--- config.mk ---
export PLATFORM = asap7
export DESIGN_NAME = transpose_ctrl
export DESIGN_NICKNAME = d
export VERILOG_FILES = /design/src/rtl/transpose_ctrl.sv
export SDC_FILE = /design/constraint.sdc
export NUM_CORES = 1
export LEC_CHECK = 0
export BUFFER_PORTS_ARGS = -buffer_cell BUFx2_ASAP7_75t_R
export CAP_MARGIN = 0
export CORE_AREA = 1 1 18.4 18.6
export CORNER = BC
export CTS_CLUSTER_DIAMETER = 25
export DETAILED_ROUTE_END_ITERATION = 6
export DIE_AREA = 0 0 19.4 19.6
export PLACE_DENSITY = 0.84
export SLEW_MARGIN = 25
export SYNTH_ARGS = -nofsm -noshare
export SYNTH_HDL_FRONTEND = slang
export SYNTH_SLANG_ARGS = --single-unit
--- constraint.sdc ---
# times in ps, capacitances in fF
create_clock -name clk -period 720 [get_ports clk]
set_clock_uncertainty 10 [all_clocks]
set_input_delay 36 -clock clk [delete_from_list [all_inputs] [get_ports clk]]
set_output_delay 36 -clock clk [all_outputs]
set_load 3 [all_outputs]
--- src/rtl/transpose_ctrl.sv ---
`default_nettype none
// ----------------------------------------------------------------------------
// transpose_ctrl : grain-based pitch transposer read/crossfade controller
// Rev 1.0
// ----------------------------------------------------------------------------
module transpose_ctrl #(
  parameter int W      = 16,
  parameter int WINDOW = 512,
  parameter int XFADE  = 64,
  parameter int FRAC   = 8
) (
  input  logic                          clk,
  input  logic                          rst,
  input  logic                          strobe,
  input  logic signed [15:0]            pitch,
  output logic                          mem_rd_req,
  output logic [$clog2(WINDOW):0]       mem_rd_addr,
  input  logic                          mem_rd_ack,
  input  logic signed [W-1:0]           mem_rd_data,
  output logic signed [W-1:0]           sample_out,
  output logic                          out_valid,
  output logic                          busy,
  output logic                          grain_wrap,
  output logic                          overrun
);

  localparam int DW = $clog2(WINDOW);
  localparam int XW = $clog2(XFADE);
  localparam int PW = DW + FRAC;
  localparam int AW = DW + 1;

  typedef enum logic [1:0] {
    IDLE = 2'd0,
    RD_A = 2'd1,
    RD_B = 2'd2,
    MIX  = 2'd3
  } state_t;

  state_t state, state_next;

  logic [PW-1:0]        phase;
  logic signed [15:0]   pitch_active;
  logic                 load_pending;
  logic signed [W-1:0]  tap_a, tap_b;
  logic [XW-1:0]        env_a, env_b;

  logic                 accept, drop;
  logic signed [15:0]   step;
  logic [PW:0]          sum_ext;
  logic [DW-1:0]        d, d_next;
  logic [XW-1:0]        env_a_next, env_b_next;
  logic signed [31:0]   prod_a, prod_b;

  assign accept = (state == IDLE) && strobe;
  assign drop   = (state != IDLE) && strobe;
  assign busy   = (state != IDLE);

  // Sign-extended step added one bit wider so bit PW flags carry or borrow.
  assign step    = load_pending ? pitch : pitch_active;
  assign sum_ext = {1'b0, phase} + {{(PW + 1 - 16){step[15]}}, step};
  assign d_next  = sum_ext[PW-1:FRAC];
  assign d       = phase[PW-1:FRAC];

  always_comb begin
    env_a_next = XW'(XFADE - 1);
    env_b_next = '0;
    if ({1'b0, d_next} < AW'(XFADE)) begin
      env_a_next = d_next[XW-1:0];
      env_b_next = XW'(XFADE - 1) - d_next[XW-1:0];
    end
  end

  assign prod_a = 32'(tap_a) * $signed(32'(env_a));
  assign prod_b = 32'(tap_b) * $signed(32'(env_b));

  always_ff @(posedge clk) begin
    if (rst) state <= IDLE;
    else     state <= state_next;
  end

  always_comb begin
    state_next  = state;
    mem_rd_req  = 1'b0;
    mem_rd_addr = '0;
    case (state)
      IDLE: if (strobe) state_next = RD_A;
      RD_A: begin
        mem_rd_req  = 1'b1;
        mem_rd_addr = {1'b0, d};
        if (mem_rd_ack) state_next = RD_B;
      end
      RD_B: begin
        // Second tap sits exactly one window further back.
        mem_rd_req  = 1'b1;
        mem_rd_addr = {1'b1, d};
        if (mem_rd_ack) state_next = MIX;
      end
      MIX:  state_next = IDLE;
    endcase
  end

  always_ff @(posedge clk) begin
    if (rst) begin
      phase        <= '0;
      pitch_active <= '0;
      load_pending <= 1'b1;
      tap_a        <= '0;
      tap_b        <= '0;
      env_a        <= '0;
      env_b        <= '0;
      sample_out   <= '0;
      out_valid    <= 1'b0;
      grain_wrap   <= 1'b0;
      overrun      <= 1'b0;
    end else begin
      out_valid  <= 1'b0;
      grain_wrap <= 1'b0;
      if (drop) overrun <= 1'b1;
      if (accept) begin
        phase      <= sum_ext[PW-1:0];
        env_a      <= env_a_next;
        env_b      <= env_b_next;
        grain_wrap <= sum_ext[PW];
        // A new pitch only takes effect at a grain boundary.
        if (load_pending || sum_ext[PW]) begin
          pitch_active <= pitch;
          load_pending <= 1'b0;
        end
      end
      if (state == RD_A && mem_rd_ack) tap_a <= mem_rd_data;
      if (state == RD_B && mem_rd_ack) tap_b <= mem_rd_data;
      if (state == MIX) begin
        sample_out <= W'((prod_a >>> XW) + (prod_b >>> XW));
        out_valid  <= 1'b1;
      end
    end
  end

endmodule
`default_nettype wire

--- asap7_excerpts/config.mk ---
# Some lines of asap7/config.mk
# The design's config.mk overrides what is set with ?=.
export DONT_USE_CELLS          = *x1p*_ASAP7* *xp*_ASAP7*
export DONT_USE_CELLS          += SDF* ICG*
export IO_PLACER_H             ?= M4
export IO_PLACER_V             ?= M5
export MIN_ROUTING_LAYER       ?= M2
export MIN_CLK_ROUTING_LAYER   ?= M4
export MAX_ROUTING_LAYER       ?= M7
--- asap7_excerpts/tech.lef ---
# Some lines of asap7/lef/asap7_tech_1x_201209.lef
LAYER M1
  TYPE ROUTING ;
  DIRECTION VERTICAL ;
  PITCH 0.036 ;
  WIDTH 0.018 ;
END M1
LAYER M2
  TYPE ROUTING ;
  DIRECTION HORIZONTAL ;
  WIDTH 0.018 ;
  PITCH 0.045 0.036 ;
END M2
LAYER M3
  TYPE ROUTING ;
  DIRECTION VERTICAL ;
  PITCH 0.036 ;
  WIDTH 0.018 ;
END M3
LAYER M4
  TYPE ROUTING ;
  DIRECTION HORIZONTAL ;
  PITCH 0.048 ;
  WIDTH 0.024 ;
END M4
LAYER M5
  TYPE ROUTING ;
  DIRECTION VERTICAL ;
  PITCH 0.048 ;
  WIDTH 0.024 ;
END M5
LAYER M6
  TYPE ROUTING ;
  DIRECTION HORIZONTAL ;
  PITCH 0.064 ;
  WIDTH 0.032 ;
END M6
LAYER M7
  TYPE ROUTING ;
  DIRECTION VERTICAL ;
  PITCH 0.064 ;
  WIDTH 0.032 ;
  TYPE ROUTING ;
  DIRECTION VERTICAL ;
END M7
# Some lines of asap7/lef/asap7sc7p5t_28_R_1x_220121a.lef
SITE asap7sc7p5t
  CLASS CORE ;
  SIZE 0.054 BY 0.270 ;
END asap7sc7p5t
--- asap7_excerpts/setRC.tcl ---
# Some lines of asap7/setRC.tcl
# Resistance in kohm and capacitance in fF, per um of wire. Final timing uses extracted values instead.
set_layer_rc -layer M2 -resistance 4.62311E-02 -capacitance 1.84542E-01
set_layer_rc -layer M3 -resistance 3.63251E-02 -capacitance 1.53955E-01
set_layer_rc -layer M4 -resistance 2.03083E-02 -capacitance 1.89434E-01
set_layer_rc -layer M5 -resistance 1.93005E-02 -capacitance 1.71593E-01
set_layer_rc -layer M6 -resistance 1.18619E-02 -capacitance 1.76146E-01
set_layer_rc -layer M7 -resistance 1.25311E-02 -capacitance 1.47030E-01
set_wire_rc -signal -resistance 3.23151E-02 -capacitance 1.73323E-01
set_wire_rc -clock -resistance 5.13971E-02 -capacitance 1.44549E-01
--- asap7_excerpts/cells.lib ---
/* An excerpt, not the whole library; the values are those that the flow read. Cells: for some kinds
   of gate, the type with the most instances after synthesis of run 1. Some cells of the worst setup
   path after layout of run 1 are included. Some of that path's arcs have their delay table, with
   only the index points near the path's slews and loads. Of an arc's conditions, only those that
   set its delay on the path are kept. Units and nominal conditions, the same in each file, are
   given once. Everything else is left out. */
/* asap7/lib/NLDM/asap7sc7p5t_INVBUF_RVT_FF_nldm_220122.lib.gz */
library (asap7sc7p5t_INVBUF_RVT_FF_nldm_211120) {
  delay_model : table_lookup;
  capacitive_load_unit (1,ff);
  leakage_power_unit : "1pW";
  time_unit : "1ps";
  voltage_unit : "1V";
  nom_temperature : 0;
  nom_voltage : 0.77;
  operating_conditions (PVT_0P77V_0C) {
    process : 1;
    temperature : 0;
    voltage : 0.77;
  }
  lu_table_template (delay_template_7x7_x1) {
    variable_1 : input_net_transition;
    variable_2 : total_output_net_capacitance;
  }
  cell (BUFx3_ASAP7_75t_R) {
    area : 0.08748;
    pin (Y) {
      direction : output;
      function : "A";
      max_capacitance : 92.16;
      timing () {
        related_pin : "A";
        timing_sense : positive_unate;
        timing_type : combinational;
        cell_fall (delay_template_7x7_x1) {
          index_1 ("40, 80");
          index_2 ("5.76, 11.52, 23.04");
          values ( \
            "26.0286, 30.9357, 40.0614", \
            "32.795, 37.8172, 47.0131" \
          );
        }
      }
    }
    pin (A) {
      direction : input;
      capacitance : 0.693513;
      rise_capacitance : 0.693366;
      fall_capacitance : 0.693513;
    }
  }
  cell (INVx1_ASAP7_75t_R) {
    area : 0.04374;
    leakage_power () {
      value : 32.6162;
    }
    pin (Y) {
      direction : output;
      function : "!A";
      max_capacitance : 46.08;
      timing () {
        related_pin : "A";
        timing_sense : negative_unate;
        timing_type : combinational;
        cell_rise (delay_template_7x7_x1) {
          index_1 ("20, 40");
          index_2 ("0.72, 1.44, 2.88");
          values ( \
            "8.68634, 11.5546, 16.0743", \
            "11.5826, 15.3862, 21.4407" \
          );
        }
      }
    }
    pin (A) {
      direction : input;
      capacitance : 0.683716;
      rise_capacitance : 0.683678;
      fall_capacitance : 0.683716;
    }
  }
}
/* asap7/lib/NLDM/asap7sc7p5t_OA_RVT_FF_nldm_211120.lib.gz */
library (asap7sc7p5t_OA_RVT_FF_nldm_211120) {
  lu_table_template (delay_template_7x7_x1) {
    variable_1 : input_net_transition;
    variable_2 : total_output_net_capacitance;
  }
  cell (OA211x2_ASAP7_75t_R) {
    area : 0.11664;
    pin (Y) {
      direction : output;
      function : "(A1 * B * C) + (A2 * B * C)";
      max_capacitance : 92.16;
      timing () {
        related_pin : "B";
        timing_sense : positive_unate;
        timing_type : combinational;
        when : "(A1 * A2 * C)";
        cell_fall (delay_template_7x7_x1) {
          index_1 ("20, 40, 80");
          index_2 ("1.44, 2.88, 5.76");
          values ( \
            "30.2822, 33.1619, 37.7473", \
            "37.2423, 40.0897, 44.6696", \
            "48.6831, 51.7503, 56.5542" \
          );
        }
      }
    }
    pin (A1) {
      direction : input;
      capacitance : 0.541166;
      rise_capacitance : 0.536639;
      fall_capacitance : 0.541166;
    }
    pin (A2) {
      direction : input;
      capacitance : 0.570419;
      rise_capacitance : 0.570067;
      fall_capacitance : 0.570419;
    }
    pin (B) {
      direction : input;
      capacitance : 0.437017;
      rise_capacitance : 0.437017;
      fall_capacitance : 0.430291;
    }
    pin (C) {
      direction : input;
      capacitance : 0.447261;
      rise_capacitance : 0.447261;
      fall_capacitance : 0.439142;
    }
  }
}
/* asap7/lib/NLDM/asap7sc7p5t_SIMPLE_RVT_FF_nldm_211120.lib.gz */
library (asap7sc7p5t_SIMPLE_RVT_FF_nldm_250407) {
  lu_table_template (delay_template_7x7) {
    variable_1 : input_net_transition;
    variable_2 : total_output_net_capacitance;
  }
  cell (AND3x1_ASAP7_75t_R) {
    area : 0.08748;
    pin (Y) {
      direction : output;
      function : "(A * B * C)";
      max_capacitance : 46.08;
      timing () {
        related_pin : "B";
        timing_sense : positive_unate;
        timing_type : combinational;
        cell_fall (delay_template_7x7) {
          index_1 ("10, 20, 40");
          index_2 ("0.72, 1.44, 2.88");
          values ( \
            "12.4947, 14.4225, 17.9346", \
            "15.1641, 17.1399, 20.6945", \
            "18.8253, 20.8739, 24.4796" \
          );
        }
      }
    }
    pin (A) {
      direction : input;
      capacitance : 0.653322;
      rise_capacitance : 0.652422;
      fall_capacitance : 0.653322;
    }
    pin (B) {
      direction : input;
      capacitance : 0.612447;
      rise_capacitance : 0.612447;
      fall_capacitance : 0.601276;
    }
    pin (C) {
      direction : input;
      capacitance : 0.645417;
      rise_capacitance : 0.645417;
      fall_capacitance : 0.633478;
    }
  }
  cell (FAx1_ASAP7_75t_R) {
    area : 0.20412;
    cell_leakage_power : 145.43;
    leakage_power () {
      value : 145.43;
    }
    pin (CON) {
      direction : output;
      function : "(!A * !B) + (!A * !CI) + (!B * !CI)";
      max_capacitance : 46.08;
    }
    pin (SN) {
      direction : output;
      function : "(A * B * !CI) + (A * !B * CI) + (!A * B * CI) + (!A * !B * !CI)";
      max_capacitance : 46.08;
    }
    pin (A) {
      direction : input;
      capacitance : 2.04328;
      rise_capacitance : 2.04328;
      fall_capacitance : 2.0414;
    }
    pin (B) {
      direction : input;
      capacitance : 2.24198;
      rise_capacitance : 2.23871;
      fall_capacitance : 2.24198;
    }
    pin (CI) {
      direction : input;
      capacitance : 1.65129;
      rise_capacitance : 1.64904;
      fall_capacitance : 1.65129;
    }
  }
  cell (NAND2x1_ASAP7_75t_R) {
    area : 0.08748;
    cell_leakage_power : 73.0228;
    leakage_power () {
      value : 73.0228;
    }
    pin (Y) {
      direction : output;
      function : "(!A) + (!B)";
      max_capacitance : 46.08;
    }
    pin (A) {
      direction : input;
      capacitance : 1.07898;
      rise_capacitance : 1.07898;
      fall_capacitance : 1.04531;
    }
    pin (B) {
      direction : input;
      capacitance : 1.08055;
      rise_capacitance : 1.07894;
      fall_capacitance : 1.08055;
    }
  }
  cell (NOR2x1_ASAP7_75t_R) {
    area : 0.08748;
    cell_leakage_power : 45.8729;
    leakage_power () {
      value : 45.8729;
    }
    pin (Y) {
      direction : output;
      function : "(!A * !B)";
      max_capacitance : 46.08;
    }
    pin (A) {
      direction : input;
      capacitance : 1.08944;
      rise_capacitance : 1.05275;
      fall_capacitance : 1.08944;
    }
    pin (B) {
      direction : input;
      capacitance : 1.10419;
      rise_capacitance : 1.10419;
      fall_capacitance : 1.10223;
    }
  }
  cell (OR4x1_ASAP7_75t_R) {
    area : 0.10206;
    pin (Y) {
      direction : output;
      function : "(A) + (B) + (C) + (D)";
      max_capacitance : 46.08;
      timing () {
        related_pin : "C";
        timing_sense : positive_unate;
        timing_type : combinational;
        cell_fall (delay_template_7x7) {
          index_1 ("5, 10, 20");
          index_2 ("1.44, 2.88");
          values ( \
            "27.8934, 32.5978", \
            "28.7735, 33.4832", \
            "30.5369, 35.2469" \
          );
        }
      }
    }
    pin (A) {
      direction : input;
      capacitance : 0.65693;
      rise_capacitance : 0.65693;
      fall_capacitance : 0.65538;
    }
    pin (B) {
      direction : input;
      capacitance : 0.613645;
      rise_capacitance : 0.602144;
      fall_capacitance : 0.613645;
    }
    pin (C) {
      direction : input;
      capacitance : 0.612334;
      rise_capacitance : 0.599666;
      fall_capacitance : 0.612334;
    }
    pin (D) {
      direction : input;
      capacitance : 0.630443;
      rise_capacitance : 0.61667;
      fall_capacitance : 0.630443;
    }
  }
  cell (XNOR2x1_ASAP7_75t_R) {
    area : 0.17496;
    pin (Y) {
      direction : output;
      function : "(A * B) + (!A * !B)";
      max_capacitance : 46.08;
      timing () {
        related_pin : "B";
        timing_sense : non_unate;
        timing_type : combinational;
        cell_rise (delay_template_7x7) {
          index_1 ("20, 40");
          index_2 ("1.44, 2.88, 5.76");
          values ( \
            "12.7339, 16.782, 24.187", \
            "15.8437, 20.5617, 28.8471" \
          );
        }
      }
    }
    pin (A) {
      direction : input;
      capacitance : 1.68122;
      rise_capacitance : 1.63658;
      fall_capacitance : 1.68122;
    }
    pin (B) {
      direction : input;
      capacitance : 1.69924;
      rise_capacitance : 1.68495;
      fall_capacitance : 1.69924;
    }
  }
}
/* asap7/lib/NLDM/asap7sc7p5t_SEQ_RVT_FF_nldm_220123.lib */
library (asap7sc7p5t_SEQ_RVT_FF_nldm_220123) {
  lu_table_template (delay_template_7x7) {
    variable_1 : input_net_transition;
    variable_2 : total_output_net_capacitance;
  }
  cell (DFFHQNx1_ASAP7_75t_R) {
    area : 0.2916;
    leakage_power () {
      value : 150.698;
    }
    pin (QN) {
      direction : output;
      function : "IQN";
      max_capacitance : 46.08;
      timing () {
        related_pin : "CLK";
        timing_sense : non_unate;
        timing_type : rising_edge;
        cell_fall (delay_template_7x7) {
          index_1 ("20, 40");
          index_2 ("5.76, 11.52, 23.04");
          values ( \
            "54.6668, 69.46, 96.7046", \
            "58.5865, 73.3693, 100.627" \
          );
        }
      }
    }
    pin (CLK) {
      direction : input;
      capacitance : 0.52201;
      rise_capacitance : 0.517449;
      fall_capacitance : 0.52201;
    }
    pin (D) {
      direction : input;
      capacitance : 0.62135;
      rise_capacitance : 0.62135;
      fall_capacitance : 0.619256;
    }
    ff (IQN,IQNN) {
      clocked_on : "CLK";
      next_state : "!D";
    }
  }
}
=== Word-level counts from Yosys, hierarchy flattened ===
Cells that the tools add are included.

* Add/subtract/negate cells: 3
* Order comparisons: 1
* Equal/unequal tests: 6
* Reduce and logical (&&, ||, !) cells: 11
* Multiplexer cells: 10
* Multiply operators: 2
* Bitwise logic cells: 1

{| class="wikitable"
|+ Operators by type and width
! cell !! count
|-
| multiplier 16 x 7 -> 22 bit || 2
|-
| case mux 10 bit (2 select lines) || 1
|-
| adder 17 x 18 -> 18 bit || 1
|-
| adder 16 bit || 1
|-
| 2-to-1 mux 16 bit || 1
|-
| 2-to-1 mux 6 bit || 2
|-
| less-than comparator 9 x 7 -> 1 bit, second input constant || 1
|-
| case mux 2 bit (4 select lines) || 1
|-
| 2-to-1 mux 2 bit || 3
|-
| inequality test 2 bit, second input constant || 3
|-
| subtractor 6 bit, first input constant || 1
|-
| equality test 2 bit, second input constant || 2
|-
| logical AND 1 bit || 4
|-
| OR reduction 2 bit || 2
|-
| AND reduction 3 bit || 1
|-
| equality test 2 x 1 -> 1 bit, second input constant || 1
|-
| zero test 2 bit || 1
|-
| 2-to-1 mux 1 bit || 2
|-
| AND reduction 2 bit || 1
|-
| nonzero test 2 bit || 1
|-
| logical OR 1 bit || 1
|-
| inverter 1 bit || 1
|}

* Register bits: 99
* Logic and storage cells: 46
* Input bits: 36
* Output and inout bits: 31

=== Logic depth before layout (Yosys ltp) ===
Gate-level depths: netlist of run 1.

* Depth after elaboration: 4
* Gate-level depth with buffers: 28
* Mapped depth without buffers: 24

=== Least setup slack after synthesis of run 1 ===
Ideal clock, no wire load.

* Path kind: flip-flop to flip-flop
* Start point: register load_pending
* End point: register pitch_active[5]
* Path buffers: 5
* Required time: 694.8 ps
* Cell stages (with the launch flop): 29
* Setup slack: 63.4 ps
* Clock period less this slack: 656.6 ps
* Data arrival time: 631.5 ps
* Path through: DFFHQNx1 -> BUFx2 -> BUFx2 -> BUFx2 -> NOR2x1 -> AO21x1 -> OR2x2 -> BUFx2 -> FAx1 -> INVx1 -> MAJx2 -> MAJx2 -> FAx1 -> FAx1 -> INVx1 -> FAx1 -> MAJx2 -> MAJx2 -> MAJx2 -> OA221x2 -> OA22x2 -> MAJx2 -> MAJx2 -> OR4x1 -> AND2x2 -> AO21x1 -> BUFx2 -> NAND2x1 -> OA211x2

* Word-level cells in the longest chain between the ends: 4

{| class="wikitable"
|+ Ends and longest elaborated chain
! item !! RTL line !! text
|-
| start, declared || 43 || <nowiki>logic load_pending;</nowiki>
|-
| start signal, assigned || 106 || <nowiki>load_pending <= 1'b1;</nowiki>
|-
| start signal, assigned || 127 || <nowiki>load_pending <= 1'b0;</nowiki>
|-
| 2-to-1 mux 16 bit || 59 || <nowiki>assign step = load_pending ? pitch : pitch_active;</nowiki>
|-
| adder 17 x 18 -> 18 bit || 60 || <nowiki>assign sum_ext = {1'b0, phase} + {{(PW + 1 - 16){step[15]}}, step};</nowiki>
|-
| logical OR 1 bit (*) || 125 || <nowiki>if (load_pending || sum_ext[PW]) begin</nowiki>
|-
| AND reduction 2 bit (no line) (*) || n/a ||
|-
| end signal, assigned || 126 || <nowiki>pitch_active <= pitch;</nowiki>
|-
| end, declared || 42 || <nowiki>logic signed [15:0] pitch_active;</nowiki>
|}

Every way passes the cells marked *; elsewhere a longest branch is shown, timed or not.
A chain may end at the register's enable or synchronous reset.

=== Final worst setup path of run 1 ===
* Start point: register env_b[1]
* End point: register sample_out[14]

* Word-level cells in the longest chain between the ends: 2

{| class="wikitable"
|+ Ends and longest elaborated chain
! item !! RTL line !! text
|-
| start, declared || 45 || <nowiki>logic [XW-1:0] env_a, env_b;</nowiki>
|-
| start signal, assigned || 122 || <nowiki>env_b <= env_b_next;</nowiki>
|-
| multiplier 16 x 7 -> 22 bit || 74 || <nowiki>assign prod_b = 32'(tap_b) * $signed(32'(env_b));</nowiki>
|-
| adder 16 bit || 133 || <nowiki>sample_out <= W'((prod_a >>> XW) + (prod_b >>> XW));</nowiki>
|-
| end signal, assigned || 133 ||
|-
| end, declared || 20 || <nowiki>output logic signed [W-1:0] sample_out,</nowiki>
|}

Every way passes these cells.

=== Use of the excerpt's cells after synthesis of run 1 ===
{| class="wikitable"
|+ Instances and area
! cell type !! count !! area of all instances (µm²)
|-
| INVx1 || 243 || 10.629
|-
| NOR2x1 || 184 || 16.096
|-
| FAx1 || 121 || 24.699
|-
| NAND2x1 || 107 || 9.360
|-
| DFFHQNx1 || 99 || 28.868
|-
| OA211x2 || 94 || 10.964
|-
| AND3x1 || 41 || 3.587
|-
| OR4x1 || 21 || 2.143
|-
| BUFx3 || 4 || 0.350
|-
| XNOR2x1 || 3 || 0.525
|-
| types not in the excerpt (33) || 699 || 81.313
|-
| total || 1616 || 188.534
|}

=== Slew, load and delay along the final worst setup path of run 1 ===
Extracted parasitics: loads include the wires, and delays are computed at the effective capacitance, not at the whole load.

* Path kind: flip-flop to flip-flop
* Launch clock arrival: 51.5 ps

{| class="wikitable"
|+ Arcs
! cell type !! timing arc !! transitions !! wire delay to the input (ps) !! input slew (ps) !! fanout !! load capacitance (fF) !! arc delay (ps)
|-
| DFFHQNx1 || CLK->QN || rise->fall || 0.0 || 24.1 || 9 || 8.41 || 61.9
|-
| BUFx3 || A->Y || fall->fall || 0.9 || 53.2 || 13 || 14.06 || 33.9
|-
| OR2x2 || B->Y || fall->fall || 0.9 || 29.8 || 1 || 2.08 || 24.1
|-
| FAx1 || A->SN || fall->fall || 0.1 || 10.7 || 1 || 2.14 || 46.0
|-
| FAx1 || A->SN || fall->fall || 0.1 || 46.1 || 1 || 0.87 || 37.4
|-
| INVx1 || A->Y || fall->rise || 0.1 || 27.3 || 1 || 2.29 || 15.9
|-
| FAx1 || B->SN || rise->fall || 0.1 || 20.4 || 1 || 0.84 || 31.8
|-
| INVx1 || A->Y || fall->rise || 0.1 || 21.6 || 1 || 2.28 || 14.5
|-
| FAx1 || B->SN || rise->fall || 0.1 || 18.9 || 5 || 3.80 || 67.8
|-
| OR2x2 || B->Y || fall->fall || 0.4 || 78.3 || 8 || 6.86 || 39.5
|-
| AND3x1 || B->Y || fall->fall || 0.3 || 23.7 || 2 || 1.48 || 17.9
|-
| OA211x2 || A1->Y || fall->fall || 0.1 || 12.6 || 2 || 1.41 || 23.8
|-
| OR5x1 || A->Y || fall->fall || 0.1 || 11.1 || 4 || 3.33 || 35.5
|-
| OA211x2 || B->Y || fall->fall || 0.4 || 25.7 || 1 || 0.67 || 30.7
|-
| OR4x1 || C->Y || fall->fall || 0.0 || 9.2 || 1 || 1.78 || 29.7
|-
| XNOR2x1 || A->Y || fall->fall || 0.1 || 15.7 || 3 || 3.88 || 22.6
|-
| XNOR2x1 || B->Y || fall->rise || 0.4 || 23.2 || 5 || 4.78 || 22.1
|-
| OA31x2 || A1->Y || rise->rise || 0.4 || 35.8 || 1 || 0.91 || 28.7
|-
| OA21x2 || B->Y || rise->rise || 0.1 || 8.4 || 1 || 1.72 || 17.3
|-
| XNOR2x1 || A->Y || rise->rise || 0.1 || 9.8 || 1 || 0.71 || 15.6
|-
| AO22x2 || B2->Y || rise->rise || 0.1 || 11.1 || 1 || 0.67 || 16.2
|}

* Data arrival time: 689.6 ps
* Required time: 753.7 ps
* Setup slack: 64.1 ps

==> impl_results.html, run 1 <==
<table>
<tr><th>Metric</th><th>Value</th></tr>
<tr><th colspan="2">Run status</th></tr>
<tr><td>Run status</td><td>finished clean</td></tr>
<tr><th colspan="2">Clock network</th></tr>
<tr><td>Number of buffers added by the clock tree synthesis step</td><td>9</td></tr>
<tr><td>H-tree levels</td><td>3</td></tr>
<tr><td>Clock insertion delay at the later pin of the skew report</td><td>53 ps</td></tr>
<tr><td>TritonCTS sink count</td><td>99</td></tr>
<tr><td>Post-CTS Setup Inserts</td><td>0</td></tr>
<tr><td>Clock tree root buffer cell</td><td>BUFx4</td></tr>
<tr><td>CTS max path bufs</td><td>2</td></tr>
<tr><td>Clock input transition at the sequential cells of the worst setup and hold paths</td><td>27 ps</td></tr>
<tr><td>Clock tree from TritonCTS</td><td>done</td></tr>
<tr><th colspan="2">STA</th></tr>
<tr><td>Count of final setup violators</td><td>0</td></tr>
<tr><td>Headroom to the max-slew limit</td><td>0.312</td></tr>
<tr><td>Final Slew Violations</td><td>0</td></tr>
<tr><td>Setup TNS after final layout</td><td>0 ps</td></tr>
<tr><td>Number of endpoints with negative hold slack in the final report</td><td>0</td></tr>
<tr><td>Highest attainable clock frequency</td><td>1520 MHz</td></tr>
<tr><td>Slew of the pin with the lowest slew margin</td><td>220 ps</td></tr>
<tr><td>Final period util</td><td>0.911</td></tr>
<tr><td>Final critical path time including I/O delays and setup</td><td>656 ps</td></tr>
<tr><td>Unrepaired setup endpoints after global routing</td><td>no</td></tr>
<tr><th colspan="2">Floorplan</th></tr>
<tr><td>Number of I/O pins</td><td>67</td></tr>
<tr><td>Horiz. Die Dim</td><td>19.4 um</td></tr>
<tr><td>Die span in y</td><td>19.6 um</td></tr>
<tr><td>Total die area</td><td>380 um^2</td></tr>
<tr><td>Area inside the core boundary</td><td>300 um^2</td></tr>
<tr><td>Number of cell rows</td><td>64</td></tr>
<tr><td>Initial Utilization</td><td>0.629</td></tr>
<tr><th colspan="2">Hold path</th></tr>
<tr><td>Hold depth</td><td>3</td></tr>
<tr><td>Type of the worst min-delay path</td><td>primary input to register</td></tr>
<tr><th colspan="2">Power</th></tr>
<tr><td>Post-layout total power</td><td>0.743 mW</td></tr>
<tr><td>Power Density</td><td>3800 mW/mm^2</td></tr>
<tr><td>IR drop worst, VDD</td><td>2.14 mV</td></tr>
<tr><td>Leak</td><td>139 nW</td></tr>
<tr><th colspan="2">Routing</th></tr>
<tr><td>Initial detailed-routing violation count</td><td>357</td></tr>
<tr><td>Via-to-Cell Ratio</td><td>7.36</td></tr>
<tr><td>Via count</td><td>13006</td></tr>
<tr><td>Post-DR wirelength/cell</td><td>1.92 um</td></tr>
<tr><td>DRC Markers</td><td>0</td></tr>
<tr><td>Post-detailed-route count of antenna-violating nets</td><td>0</td></tr>
<tr><td>Final WL</td><td>3.40 mm</td></tr>
<tr><td>First-pass iteration count of the detailed router</td><td>4</td></tr>
<tr><th colspan="2">Yosys</th></tr>
<tr><td>Cell area after synthesis</td><td>189 um^2</td></tr>
<tr><td>Sequential cell area fraction in the yosys report</td><td>0.153</td></tr>
<tr><td>Synth Area per Inst</td><td>0.117 um^2</td></tr>
<tr><td>Async set or reset register ratio after synthesis</td><td>0</td></tr>
<tr><td>Syn Nets</td><td>1773</td></tr>
<tr><td>Flop and latch count out of synthesis</td><td>99</td></tr>
<tr><td>Top-area cell type share of the netlist area</td><td>0.153</td></tr>
<tr><td>Cell variety after synth</td><td>43</td></tr>
<tr><td>Cell types occupying the most area after synthesis</td><td>DFFHQNx1 (15%), FAx1 (13%), NOR2x1 (8.5%), XNOR2x2 (8.4%), OA211x2 (5.8%)</td></tr>
<tr><td>Synth warnings</td><td>1</td></tr>
<tr><td>Cell count after synthesis</td><td>1616</td></tr>
<tr><td>Most instantiated flip-flop cell in the synthesis netlist</td><td>DFFHQNx1</td></tr>
<tr><td>Biggest area consumer among synthesized cells</td><td>DFFHQNx1</td></tr>
<tr><th colspan="2">Placed design</th></tr>
<tr><td>RD Place Congestion</td><td>0.583</td></tr>
<tr><td>Port bufs</td><td>66</td></tr>
<tr><td>Final HPWL DP</td><td>2.75 mm</td></tr>
<tr><th colspan="2">Layout</th></tr>
<tr><td>Inserted Diodes</td><td>0</td></tr>
<tr><td>Final Net Count</td><td>1793</td></tr>
<tr><td>Fill count</td><td>1539</td></tr>
<tr><td>Area taken by flip-flops and latches</td><td>28.9 um^2</td></tr>
<tr><td>Commonest cells after routing, fill and taps aside</td><td>INVx1 (242), NOR2x1 (184), FAx1 (121), NAND2x1 (107), BUFx2 (101)</td></tr>
<tr><td>Footprint of the multi-input gates</td><td>141 um^2</td></tr>
<tr><td>Proportion of layout cells with a drive suffix above 1</td><td>0.386</td></tr>
<tr><td>Area growth from synthesis to final layout</td><td>3.64%</td></tr>
<tr><td>Most common cell after layout, fill and taps aside</td><td>INVx1</td></tr>
<tr><th colspan="2">Global route</th></tr>
<tr><td>First-pass GRT wire length</td><td>5.71 mm</td></tr>
<tr><td>Largest net degree at the start of global routing</td><td>98</td></tr>
<tr><td>Vias in the first global route</td><td>12086</td></tr>
<tr><td>All-Layer GR Usage</td><td>0.110</td></tr>
<tr><td>Global route overflow</td><td>0</td></tr>
<tr><th colspan="2">Critical path</th></tr>
<tr><td>Crit path kind</td><td>register to register</td></tr>
<tr><td>Highest net fanout along the worst path</td><td>13</td></tr>
<tr><td>Crit end category</td><td>register</td></tr>
<tr><td>Required time of the critical path</td><td>754 ps</td></tr>
<tr><td>Crit path launch type</td><td>register</td></tr>
<tr><td>Arrival time of the worst setup path</td><td>690 ps</td></tr>
<tr><td>Length in cells of the worst reg-to-reg path</td><td>20</td></tr>
<tr><th colspan="2">Flow run</th></tr>
<tr><td>Maximum Capacitance Violations</td><td>0</td></tr>
</table>
-- kinds of logic (layout without fill, tap and decap cells) --
family / count (synthesis) / after routing / synth area share
buffers and inverters: 349 / 373 / 0.0988
DFF: 99 / 99 / 0.153
and+or+nand+nor: 551 / 551 / 0.263
adders and majority gates: 170 / 170 / 0.165
xor gates and xnor gates: 146 / 146 / 0.124
AOI/OAI and AO/OA: 301 / 301 / 0.196
-- layer usage --
metal  vias up  routed length, um  track usage  part of all wire
M1        5006                  -            -                 -
M2        7221               1210        0.257              0.36
M3         753               1820        0.240              0.54
M4          24                342       0.0212              0.10
M5           2                 22       0.0103            0.0065
M6           0                  0            0                 0
M7           -                  0            0                 0
-- timing repair --
action,CTS,global route
endpoints found under the hold margin,53,0
gates resized for setup,0,0
endpoints found under the setup margin,0,0
hold buffers,35,0
-- metrics by stage --
step	utilization	setup WS (ps)	hold WS (ps)	area, um^2	cells
floorplan	-	63.4	31.6	189	1616
global placement	0.635	74.8	35.2	190	1718
detailed placement	0.635	64.0	35.9	190	1718
CTS	0.652	67.3	2.44	195	1768
global route	0.652	40.1	0.334	195	1768
finish	0.652	64.1	3.28	195	1768
-- registers in the layout (all words and copies together), names as in the netlist --
register,cells
env_a,6
env_b,6
grain_wrap,1
load_pending,1
out_valid,1
overrun,1
phase,17
pitch_active,16
sample_out,16
state,2
tap_a,16
tap_b,16
-- report_power, final --
| group | internal (mW) | switching, mW |
|---|---|---|
| registers | 0.234 | 0.0377 |
| clock network | 0.0560 | 0.0822 |
| logic | 0.163 | 0.170 |
| total | 0.453 | 0.290 |
-- area by class of cell --
type	count	area share
multi-input cells	1168	0.722
flip-flops and latches	99	0.148
repair buffers	114	0.0435
well taps	128	0.0191
clock buffers	10	0.00694
clock inverters	5	0.00612
inverters	244	0.0548
-- critical path, cell delays in order (launching register included) --
cell and delay [ps]:
DFFHQNx1 62, BUFx3 34, OR2x2 24, FAx1 46, FAx1 37, INVx1 16
FAx1 32, INVx1 15, FAx1 68, OR2x2 40, AND3x1 18, OA211x2 24
OR5x1 36, OA211x2 31, OR4x1 30, XNOR2x1 23, XNOR2x1 22, OA31x2 29
OA21x2 17, XNOR2x1 16, AO22x2 16
-- synthesized netlist by cell type (all sizes together), types with 6 or more instances --
| library cell | n |
|---|---|
| INV | 244 |
| NOR2 | 184 |
| FA | 121 |
| NAND2 | 107 |
| BUF | 105 |
| XNOR2 | 102 |
| DFFHQN | 99 |
| OA211 | 94 |
| OR2 | 89 |
| AO21 | 57 |
| MAJ | 49 |
| OA21 | 46 |
| XOR2 | 44 |
| AND2 | 43 |
| OR3 | 42 |
| AND3 | 41 |
| AOI21 | 22 |
| OR4 | 21 |
| OAI21 | 16 |
| AND4 | 9 |
| OA31 | 9 |
| AO31 | 8 |
| AO211 | 7 |
| AO32 | 6 |
| AOI211 | 6 |
-- final timing paths --
check                       from               to  slack [ps]
setup / recovery        env_b[1]   sample_out[14]          64
hold / removal          pitch[3]  pitch_active[3]           3
setup reg to reg        env_b[1]   sample_out[14]          64
hold reg to reg   sample_out[15]   sample_out[15]          37
Note: power is estimated with default switching activity, not from simulation.
==> inputs of run 2 (changes only) <==
RECOVER_POWER = 100   (was default)
==> impl_results.html, run 2 (synthesis results as in run 1) <==
<table>
<tr><th>Metric</th><th>Value</th></tr>
<tr><th colspan="2">Run status</th></tr>
<tr><td>Run status</td><td>finished, violations left</td></tr>
<tr><td>Failing checks</td><td>capacitance limit, slew limit</td></tr>
<tr><th colspan="2">Hold path</th></tr>
<tr><td>Type of the worst min-delay path</td><td>primary input to register</td></tr>
<tr><th colspan="2">Layout</th></tr>
<tr><td>Most common cell after layout, fill and taps aside</td><td>INVx1</td></tr>
<tr><td>Final Net Count</td><td>1793 (unchanged)</td></tr>
<tr><td>Number of flip-flops under the largest register name</td><td>17 (unchanged)</td></tr>
<tr><td>Inserted Diodes</td><td>0 (unchanged)</td></tr>
<tr><td>Footprint of the multi-input gates</td><td>141 um^2 (unchanged)</td></tr>
<tr><td>Biggest register</td><td>phase</td></tr>
<tr><td>Final instance area</td><td>195 um^2 (about the same)</td></tr>
<tr><td>Area growth from synthesis to final layout</td><td>3.62% (about the same)</td></tr>
<tr><td>Fill count</td><td>1540 (+0.065%)</td></tr>
<tr><td>Area taken by flip-flops and latches</td><td>28.9 um^2 (unchanged)</td></tr>
<tr><td>Commonest cells after routing, fill and taps aside</td><td>INVx1 (243), NOR2x1 (184), FAx1 (121), NAND2x1 (107), BUFx2 (103)</td></tr>
<tr><td>Proportion of layout cells with a drive suffix above 1</td><td>0.385 (-0.000610)</td></tr>
<tr><th colspan="2">Critical path</th></tr>
<tr><td>Crit-path most repeated cell</td><td>FAx1</td></tr>
<tr><td>Cells traversed along the worst timing path</td><td>BUFx2 &gt; OR2x2 &gt; FAx1 &gt; FAx1 &gt; INVx1 &gt; FAx1 &gt; INVx1 &gt; FAx1 &gt; OR2x2 &gt; AND3x1 &gt; OA211x2 &gt; OR5x1 &gt; OA211x2 &gt; OR4x1 &gt; XNOR2x1 &gt; XNOR2x1 &gt; OA31x2 &gt; OA21x2 &gt; XNOR2x1 &gt; AO22x2</td></tr>
<tr><td>Buffer and inverter count on the worst path</td><td>3 (unchanged)</td></tr>
<tr><td>Crit end category</td><td>register</td></tr>
<tr><td>Library cell contributing the largest single delay on the critical path</td><td>FAx1</td></tr>
<tr><td>Required time of the critical path</td><td>754 ps (about the same)</td></tr>
<tr><td>Highest net fanout along the worst path</td><td>13 (unchanged)</td></tr>
<tr><td>Largest incremental delay on the critical path</td><td>68 ps (about the same)</td></tr>
<tr><td>Arrival time of the worst setup path</td><td>699 ps (+9 ps)</td></tr>
<tr><td>Family with the most delay on the worst path</td><td>adder cells</td></tr>
<tr><td>Crit path launch type</td><td>register</td></tr>
<tr><td>Crit path kind</td><td>register to register</td></tr>
<tr><th colspan="2">Clock network</th></tr>
<tr><td>TritonCTS sink count</td><td>99 (unchanged)</td></tr>
<tr><td>Clock tree root buffer cell</td><td>BUFx4</td></tr>
<tr><td>H-tree levels</td><td>3 (unchanged)</td></tr>
<tr><td>CTS max path bufs</td><td>2 (unchanged)</td></tr>
<tr><td>Clock input transition at the sequential cells of the worst setup and hold paths</td><td>26 ps (about the same)</td></tr>
<tr><td>Clock insertion delay at the later pin of the skew report</td><td>53 ps (about the same)</td></tr>
<tr><td>Number of cells upsized or downsized after cts</td><td>0 (unchanged)</td></tr>
<tr><td>Number of buffers added by the clock tree synthesis step</td><td>9 (unchanged)</td></tr>
<tr><td>Clock tree from TritonCTS</td><td>done</td></tr>
<tr><th colspan="2">STA</th></tr>
<tr><td>Slew of the pin with the lowest slew margin</td><td>408 ps (+188 ps)</td></tr>
<tr><td>Final period util</td><td>0.923 (+0.0126)</td></tr>
<tr><td>Number of endpoints with negative hold slack in the final report</td><td>0 (unchanged)</td></tr>
<tr><td>Count of final setup violators</td><td>0 (unchanged)</td></tr>
<tr><td>Setup TNS after final layout</td><td>0 ps (unchanged)</td></tr>
<tr><td>Final critical path time including I/O delays and setup</td><td>665 ps (+9.04 ps)</td></tr>
<tr><td>Final Slew Violations</td><td>98 (+98)</td></tr>
<tr><td>Headroom to the max-slew limit</td><td>-0.274 (-0.586)</td></tr>
<tr><td>Final worst hold slack</td><td>3.55 ps (+0.271 ps)</td></tr>
<tr><td>Highest attainable clock frequency</td><td>1500 MHz (-1.4%)</td></tr>
<tr><td>Unrepaired setup endpoints after global routing</td><td>no</td></tr>
<tr><th colspan="2">Routing</th></tr>
<tr><td>M3 routed WL</td><td>1.82 mm (-0.16%)</td></tr>
<tr><td>Initial detailed-routing violation count</td><td>352 (-1.4%)</td></tr>
<tr><td>M4 WL post-DR</td><td>346 um (+1.2%)</td></tr>
<tr><td>Post-detailed-route count of antenna-violating nets</td><td>0 (unchanged)</td></tr>
<tr><td>Post-DR wirelength/cell</td><td>1.92 um (about the same)</td></tr>
<tr><td>Length of routed wiring on M2</td><td>1.21 mm (-0.58%)</td></tr>
<tr><td>Via count</td><td>12960 (-0.35%)</td></tr>
<tr><td>Final WL</td><td>3.40 mm (about the same)</td></tr>
<tr><td>Top Layer Used</td><td>M5</td></tr>
<tr><td>First-pass iteration count of the detailed router</td><td>4 (unchanged)</td></tr>
<tr><td>Via-to-Cell Ratio</td><td>7.33 (-0.35%)</td></tr>
<tr><td>DRC Markers</td><td>0 (unchanged)</td></tr>
<tr><th colspan="2">Floorplan</th></tr>
<tr><td>Area inside the core boundary</td><td>300 um^2 (unchanged)</td></tr>
<tr><td>Total die area</td><td>380 um^2 (unchanged)</td></tr>
<tr><td>Number of I/O pins</td><td>67 (unchanged)</td></tr>
<tr><td>Initial Utilization</td><td>0.629 (unchanged)</td></tr>
<tr><td>Number of cell rows</td><td>64 (unchanged)</td></tr>
<tr><td>Horiz. Die Dim</td><td>19.4 um (unchanged)</td></tr>
<tr><td>Die span in y</td><td>19.6 um (unchanged)</td></tr>
<tr><th colspan="2">Placed design</th></tr>
<tr><td>Post-placement cell area</td><td>190 um^2 (unchanged)</td></tr>
<tr><td>Port bufs</td><td>66 (unchanged)</td></tr>
<tr><td>Final HPWL DP</td><td>2.75 mm (unchanged)</td></tr>
<tr><td>RD Place Congestion</td><td>0.583 (unchanged)</td></tr>
<tr><th colspan="2">Flow run</th></tr>
<tr><td>Maximum Capacitance Violations</td><td>1 (+1)</td></tr>
<tr><th colspan="2">Global route</th></tr>
<tr><td>Vias in the first global route</td><td>12086 (unchanged)</td></tr>
<tr><td>All-Layer GR Usage</td><td>0.110 (unchanged)</td></tr>
<tr><td>First-pass GRT wire length</td><td>5.71 mm (unchanged)</td></tr>
<tr><td>Largest net degree at the start of global routing</td><td>98 (unchanged)</td></tr>
<tr><td>Global route overflow</td><td>0 (unchanged)</td></tr>
<tr><th colspan="2">Power</th></tr>
<tr><td>Leak</td><td>139 nW (about the same)</td></tr>
<tr><td>Power Density</td><td>3810 mW/mm^2 (+0.13%)</td></tr>
<tr><td>IR drop worst, VDD</td><td>2.14 mV (+0.19%)</td></tr>
</table>
run 2: final timing paths:
check               endpoint  slack, ps      startpoint  cells past startpoint
max           sample_out[14]         55        env_b[1]                     20
max reg2reg   sample_out[14]         55        env_b[1]                     20
min          pitch_active[3]          4        pitch[3]                      3
min reg2reg   sample_out[15]         37  sample_out[15]                      2
run 2: per-layer routing:
layer,vias up,global-route usage
M5,0,0.0103
M1,5006,-
M4,22,0.0212
M7,-,0
M3,761,0.240
M2,7171,0.257
M6,0,0
run 2: cell type report:
| type | instances | share of cell area |
|---|---|---|
| repair buffers | 114 | 0.0434 |
| multi-input cells | 1168 | 0.722 |
| well taps | 128 | 0.0191 |
| clock buffers | 10 | 0.00694 |
| flip-flops and latches | 99 | 0.148 |
| inverters | 244 | 0.0547 |
| clock inverters | 5 | 0.00612 |
run 2: through the flow:
stage          instances  worst slack [ps]   util  power [mW]
3_3_place_gp        1718              74.8  0.635       0.602
5_1_grt             1768              32.5  0.652       0.765
4_1_cts             1768              67.3  0.652       0.743
6_report            1768              55.1  0.652       0.743
3_5_place_dp        1718              64.0  0.635       0.607
2_1_floorplan       1616              63.4      -       0.577
run 2: worst register-to-register path, stage delays in order, from the launching register on:
cell and delay (ps):
DFFHQNx1 62, BUFx2 41, OR2x2 28, FAx1 46, FAx1 38, INVx1 16
FAx1 32, INVx1 15, FAx1 68, OR2x2 40, AND3x1 18, OA211x2 24
OR5x1 36, OA211x2 31, OR4x1 30, XNOR2x1 23, XNOR2x1 23, OA31x2 29
OA21x2 17, XNOR2x1 16, AO22x2 16
run 2: report_power, final:
| part | internal [mW] | switching [mW] | total (mW) |
|---|---|---|---|
| Clock | 0.0560 | 0.0821 | 0.138 |
| Sequential | 0.233 | 0.0378 | 0.271 |
| Combinational | 0.164 | 0.170 | 0.334 |
| Total | 0.454 | 0.290 | 0.743 |
run 2: what timing repair did:
item / 4_1_cts / 5_1_grt
endpoints found under the hold margin: 53 / 0
hold buffers: 35 / 0
setup buffers: 0 / 0
==> inputs of run 3 (changes only) <==
HOLD_SLACK_MARGIN = 8.0   (was default)
==> impl_results.html, run 3 (synthesis results as in run 1) <==
<table>
<tr><th>Metric</th><th>Value</th></tr>
<tr><th colspan="2">Clock network</th></tr>
<tr><td>Clock tree from TritonCTS</td><td>done</td></tr>
<tr><td>Clock tree root buffer cell</td><td>BUFx4</td></tr>
<tr><td>H-tree levels</td><td>3 (unchanged)</td></tr>
<tr><td>Clock insertion delay at the later pin of the skew report</td><td>52 ps (about the same)</td></tr>
<tr><td>Clock input transition at the sequential cells of the worst setup and hold paths</td><td>24 ps (-2 ps)</td></tr>
<tr><td>CTS max path bufs</td><td>2 (unchanged)</td></tr>
<tr><td>Number of buffers added by the clock tree synthesis step</td><td>9 (unchanged)</td></tr>
<tr><td>TritonCTS sink count</td><td>99 (unchanged)</td></tr>
<tr><th colspan="2">Routing</th></tr>
<tr><td>DRC Markers</td><td>0 (unchanged)</td></tr>
<tr><td>Initial detailed-routing violation count</td><td>397 (+13%)</td></tr>
<tr><td>Via count</td><td>13280 (+2.5%)</td></tr>
<tr><td>First-pass iteration count of the detailed router</td><td>4 (unchanged)</td></tr>
<tr><td>Post-detailed-route count of antenna-violating nets</td><td>0 (unchanged)</td></tr>
<tr><td>Final WL</td><td>3.50 mm (+3.0%)</td></tr>
<tr><td>Post-DR wirelength/cell</td><td>1.94 um (+0.81%)</td></tr>
<tr><td>Via-to-Cell Ratio</td><td>7.35 (+0.31%)</td></tr>
<tr><th colspan="2">STA</th></tr>
<tr><td>Headroom to the max-slew limit</td><td>-0.309 (-0.0358)</td></tr>
<tr><td>Final period util</td><td>0.923 (about the same)</td></tr>
<tr><td>Final critical path time including I/O delays and setup</td><td>664 ps (-0.657 ps)</td></tr>
<tr><td>Highest attainable clock frequency</td><td>1510 MHz (about the same)</td></tr>
<tr><td>Count of final setup violators</td><td>0 (unchanged)</td></tr>
<tr><td>Number of endpoints with negative hold slack in the final report</td><td>0 (unchanged)</td></tr>
<tr><td>Setup TNS after final layout</td><td>0 ps (unchanged)</td></tr>
<tr><td>Final Slew Violations</td><td>98 (unchanged)</td></tr>
<tr><td>Slew of the pin with the lowest slew margin</td><td>419 ps (+11.4 ps)</td></tr>
<tr><td>Unrepaired setup endpoints after global routing</td><td>no</td></tr>
<tr><th colspan="2">Power</th></tr>
<tr><td>Proportion of power drawn by flip-flops and latches</td><td>0.362 (-0.003)</td></tr>
<tr><td>Internal Power</td><td>0.457 mW (+0.77%)</td></tr>
<tr><td>IR drop worst, VDD</td><td>2.13 mV (-0.59%)</td></tr>
<tr><td>Portion of total power attributed to the clock network</td><td>0.185 (about the same)</td></tr>
<tr><td>Share of total power consumed by net switching</td><td>0.391 (+0.00100)</td></tr>
<tr><td>Leak</td><td>140 nW (+1.2%)</td></tr>
<tr><td>Switching power summed over all nets</td><td>0.293 mW (+1.2%)</td></tr>
<tr><td>Share of total power in combinational logic</td><td>0.453 (+0.004)</td></tr>
<tr><td>Power Density</td><td>3790 mW/mm^2 (-0.48%)</td></tr>
<tr><th colspan="2">Floorplan</th></tr>
<tr><td>Die span in y</td><td>19.6 um (unchanged)</td></tr>
<tr><td>Number of I/O pins</td><td>67 (unchanged)</td></tr>
<tr><td>Area inside the core boundary</td><td>300 um^2 (unchanged)</td></tr>
<tr><td>Initial Utilization</td><td>0.629 (unchanged)</td></tr>
<tr><td>Horiz. Die Dim</td><td>19.4 um (unchanged)</td></tr>
<tr><td>Total die area</td><td>380 um^2 (unchanged)</td></tr>
<tr><td>Number of cell rows</td><td>64 (unchanged)</td></tr>
<tr><th colspan="2">Critical path</th></tr>
<tr><td>Required time of the critical path</td><td>753 ps (about the same)</td></tr>
<tr><td>Crit path kind</td><td>register to register</td></tr>
<tr><td>Arrival time of the worst setup path</td><td>698 ps (about the same)</td></tr>
<tr><td>Highest net fanout along the worst path</td><td>13 (unchanged)</td></tr>
<tr><td>Crit end category</td><td>register</td></tr>
<tr><td>Crit path launch type</td><td>register</td></tr>
<tr><th colspan="2">Layout</th></tr>
<tr><td>Number of flip-flops under the largest register name</td><td>17 (unchanged)</td></tr>
<tr><td>Inserted Diodes</td><td>0 (unchanged)</td></tr>
<tr><td>Final standard cell count with taps included and fillers excluded</td><td>1806 (+2.1%)</td></tr>
<tr><td>Commonest cells after routing, fill and taps aside</td><td>INVx1 (243), NOR2x1 (184), BUFx2 (141), FAx1 (121), NAND2x1 (107)</td></tr>
<tr><td>Area growth from synthesis to final layout</td><td>5.09%</td></tr>
<tr><td>Proportion of layout cells with a drive suffix above 1</td><td>0.399 (+0.0139)</td></tr>
<tr><td>Biggest register</td><td>phase</td></tr>
<tr><td>Most common cell after layout, fill and taps aside</td><td>INVx1</td></tr>
<tr><td>Final Net Count</td><td>1831 (+2.1%)</td></tr>
<tr><th colspan="2">Flow run</th></tr>
<tr><td>Maximum Capacitance Violations</td><td>1 (unchanged)</td></tr>
<tr><th colspan="2">Placed design</th></tr>
<tr><td>Final HPWL DP</td><td>2.75 mm (unchanged)</td></tr>
<tr><td>Inst Count DP</td><td>1718 (unchanged)</td></tr>
<tr><td>Port bufs</td><td>66 (unchanged)</td></tr>
<tr><td>RD Place Congestion</td><td>0.583 (unchanged)</td></tr>
<tr><th colspan="2">Global route</th></tr>
<tr><td>Vias in the first global route</td><td>12361 (+2.3%)</td></tr>
<tr><td>Largest net degree at the start of global routing</td><td>98 (unchanged)</td></tr>
<tr><td>First-pass GRT wire length</td><td>5.85 mm (+2.5%)</td></tr>
<tr><td>Global route overflow</td><td>0 (unchanged)</td></tr>
<tr><td>All-Layer GR Usage</td><td>0.113 (+0.00284)</td></tr>
<tr><th colspan="2">Hold path</th></tr>
<tr><td>Type of the worst min-delay path</td><td>primary input to register</td></tr>
<tr><th colspan="2">Run status</th></tr>
<tr><td>Run status</td><td>finished, violations left</td></tr>
<tr><td>Failing checks</td><td>capacitance limit, slew limit</td></tr>
</table>
[run 3: changes by cell type in the layout (fill, tap and decap cells not counted)]
cell / change
BUFx2: +38
[run 3: metal layers]
| metal | part of all wire | vias up | global-route usage | routed length, um |
|---|---|---|---|---|
| M2 | 0.35 | 7363 | 0.260 | 1220 |
| M5 | 0.0054 | 0 | 0.00952 | 19 |
| M1 | - | 5082 | - | - |
| M4 | 0.10 | 21 | 0.0211 | 360 |
| M3 | 0.54 | 814 | 0.251 | 1890 |
| M7 | 0 | - | 0 | 0 |
| M6 | 0 | 0 | 0 | 0 |
[run 3: power by group through the flow]
| stage | clock, mW | combinational [mW] | sequential (mW) |
|---|---|---|---|
| floorplan | 0 | 0.323 | 0.254 |
| global placement | 0 | 0.323 | 0.278 |
| detailed placement | 0 | 0.328 | 0.279 |
| CTS | 0.139 | 0.337 | 0.271 |
| global route | 0.145 | 0.352 | 0.273 |
| finish | 0.139 | 0.340 | 0.271 |
[run 3: final cells by class]
| cell class | count | area (um^2) |
|---|---|---|
| multi-input cells | 1168 | 141 |
| clock inverters | 5 | 1.20 |
| clock buffers | 10 | 1.36 |
| well taps | 128 | 3.73 |
| inverters | 244 | 10.7 |
| flip-flops and latches | 99 | 28.9 |
| fillers | 1512 | 101 |
| repair buffers | 152 | 11.2 |
[run 3: critical path: stages, from the launching register on]
cell	delay, ps
DFFHQNx1	61
BUFx2	40
OR2x2	27
FAx1	46
FAx1	37
INVx1	16
FAx1	31
INVx1	14
FAx1	67
OR2x2	39
AND3x1	18
OA211x2	24
OR5x1	36
OA211x2	31
OR4x1	30
XNOR2x1	23
XNOR2x1	22
OA31x2	29
OA21x2	17
XNOR2x1	16
AO22x2	16
[run 3: what timing repair did]
action	4_1_cts	5_1_grt
gates resized for setup	0	0
hold buffers	71	2
setup buffers	0	0
endpoints found under the hold margin	57	2
endpoints found under the setup margin	0	0
[run 3: per-stage QoR]
stage / setup slack, ps / util / total power, mW / cell area, um^2 / hold WS (ps)
after global routing: 32.5 / 0.661 / 0.771 / 198 / 8.12
after global placement: 74.8 / 0.635 / 0.602 / 190 / 35.2
final: 55.8 / 0.661 / 0.750 / 198 / 9.84
after detailed placement: 64.0 / 0.635 / 0.607 / 190 / 35.9
after floorplan: 63.4 / - / 0.577 / 189 / 31.6
after CTS: 67.3 / 0.661 / 0.747 / 198 / 8.58
[run 3: final timing paths]
kind / startpoint / end / slack [ps] / depth (start not counted)
worst max register to register: env_b[1] / sample_out[14] / 56 / 20
worst max-delay path: env_b[1] / sample_out[14] / 56 / 20
worst min-delay path: mem_rd_data[10] / tap_b[10] / 10 / 3
worst min register to register: sample_out[15] / sample_out[15] / 37 / 2
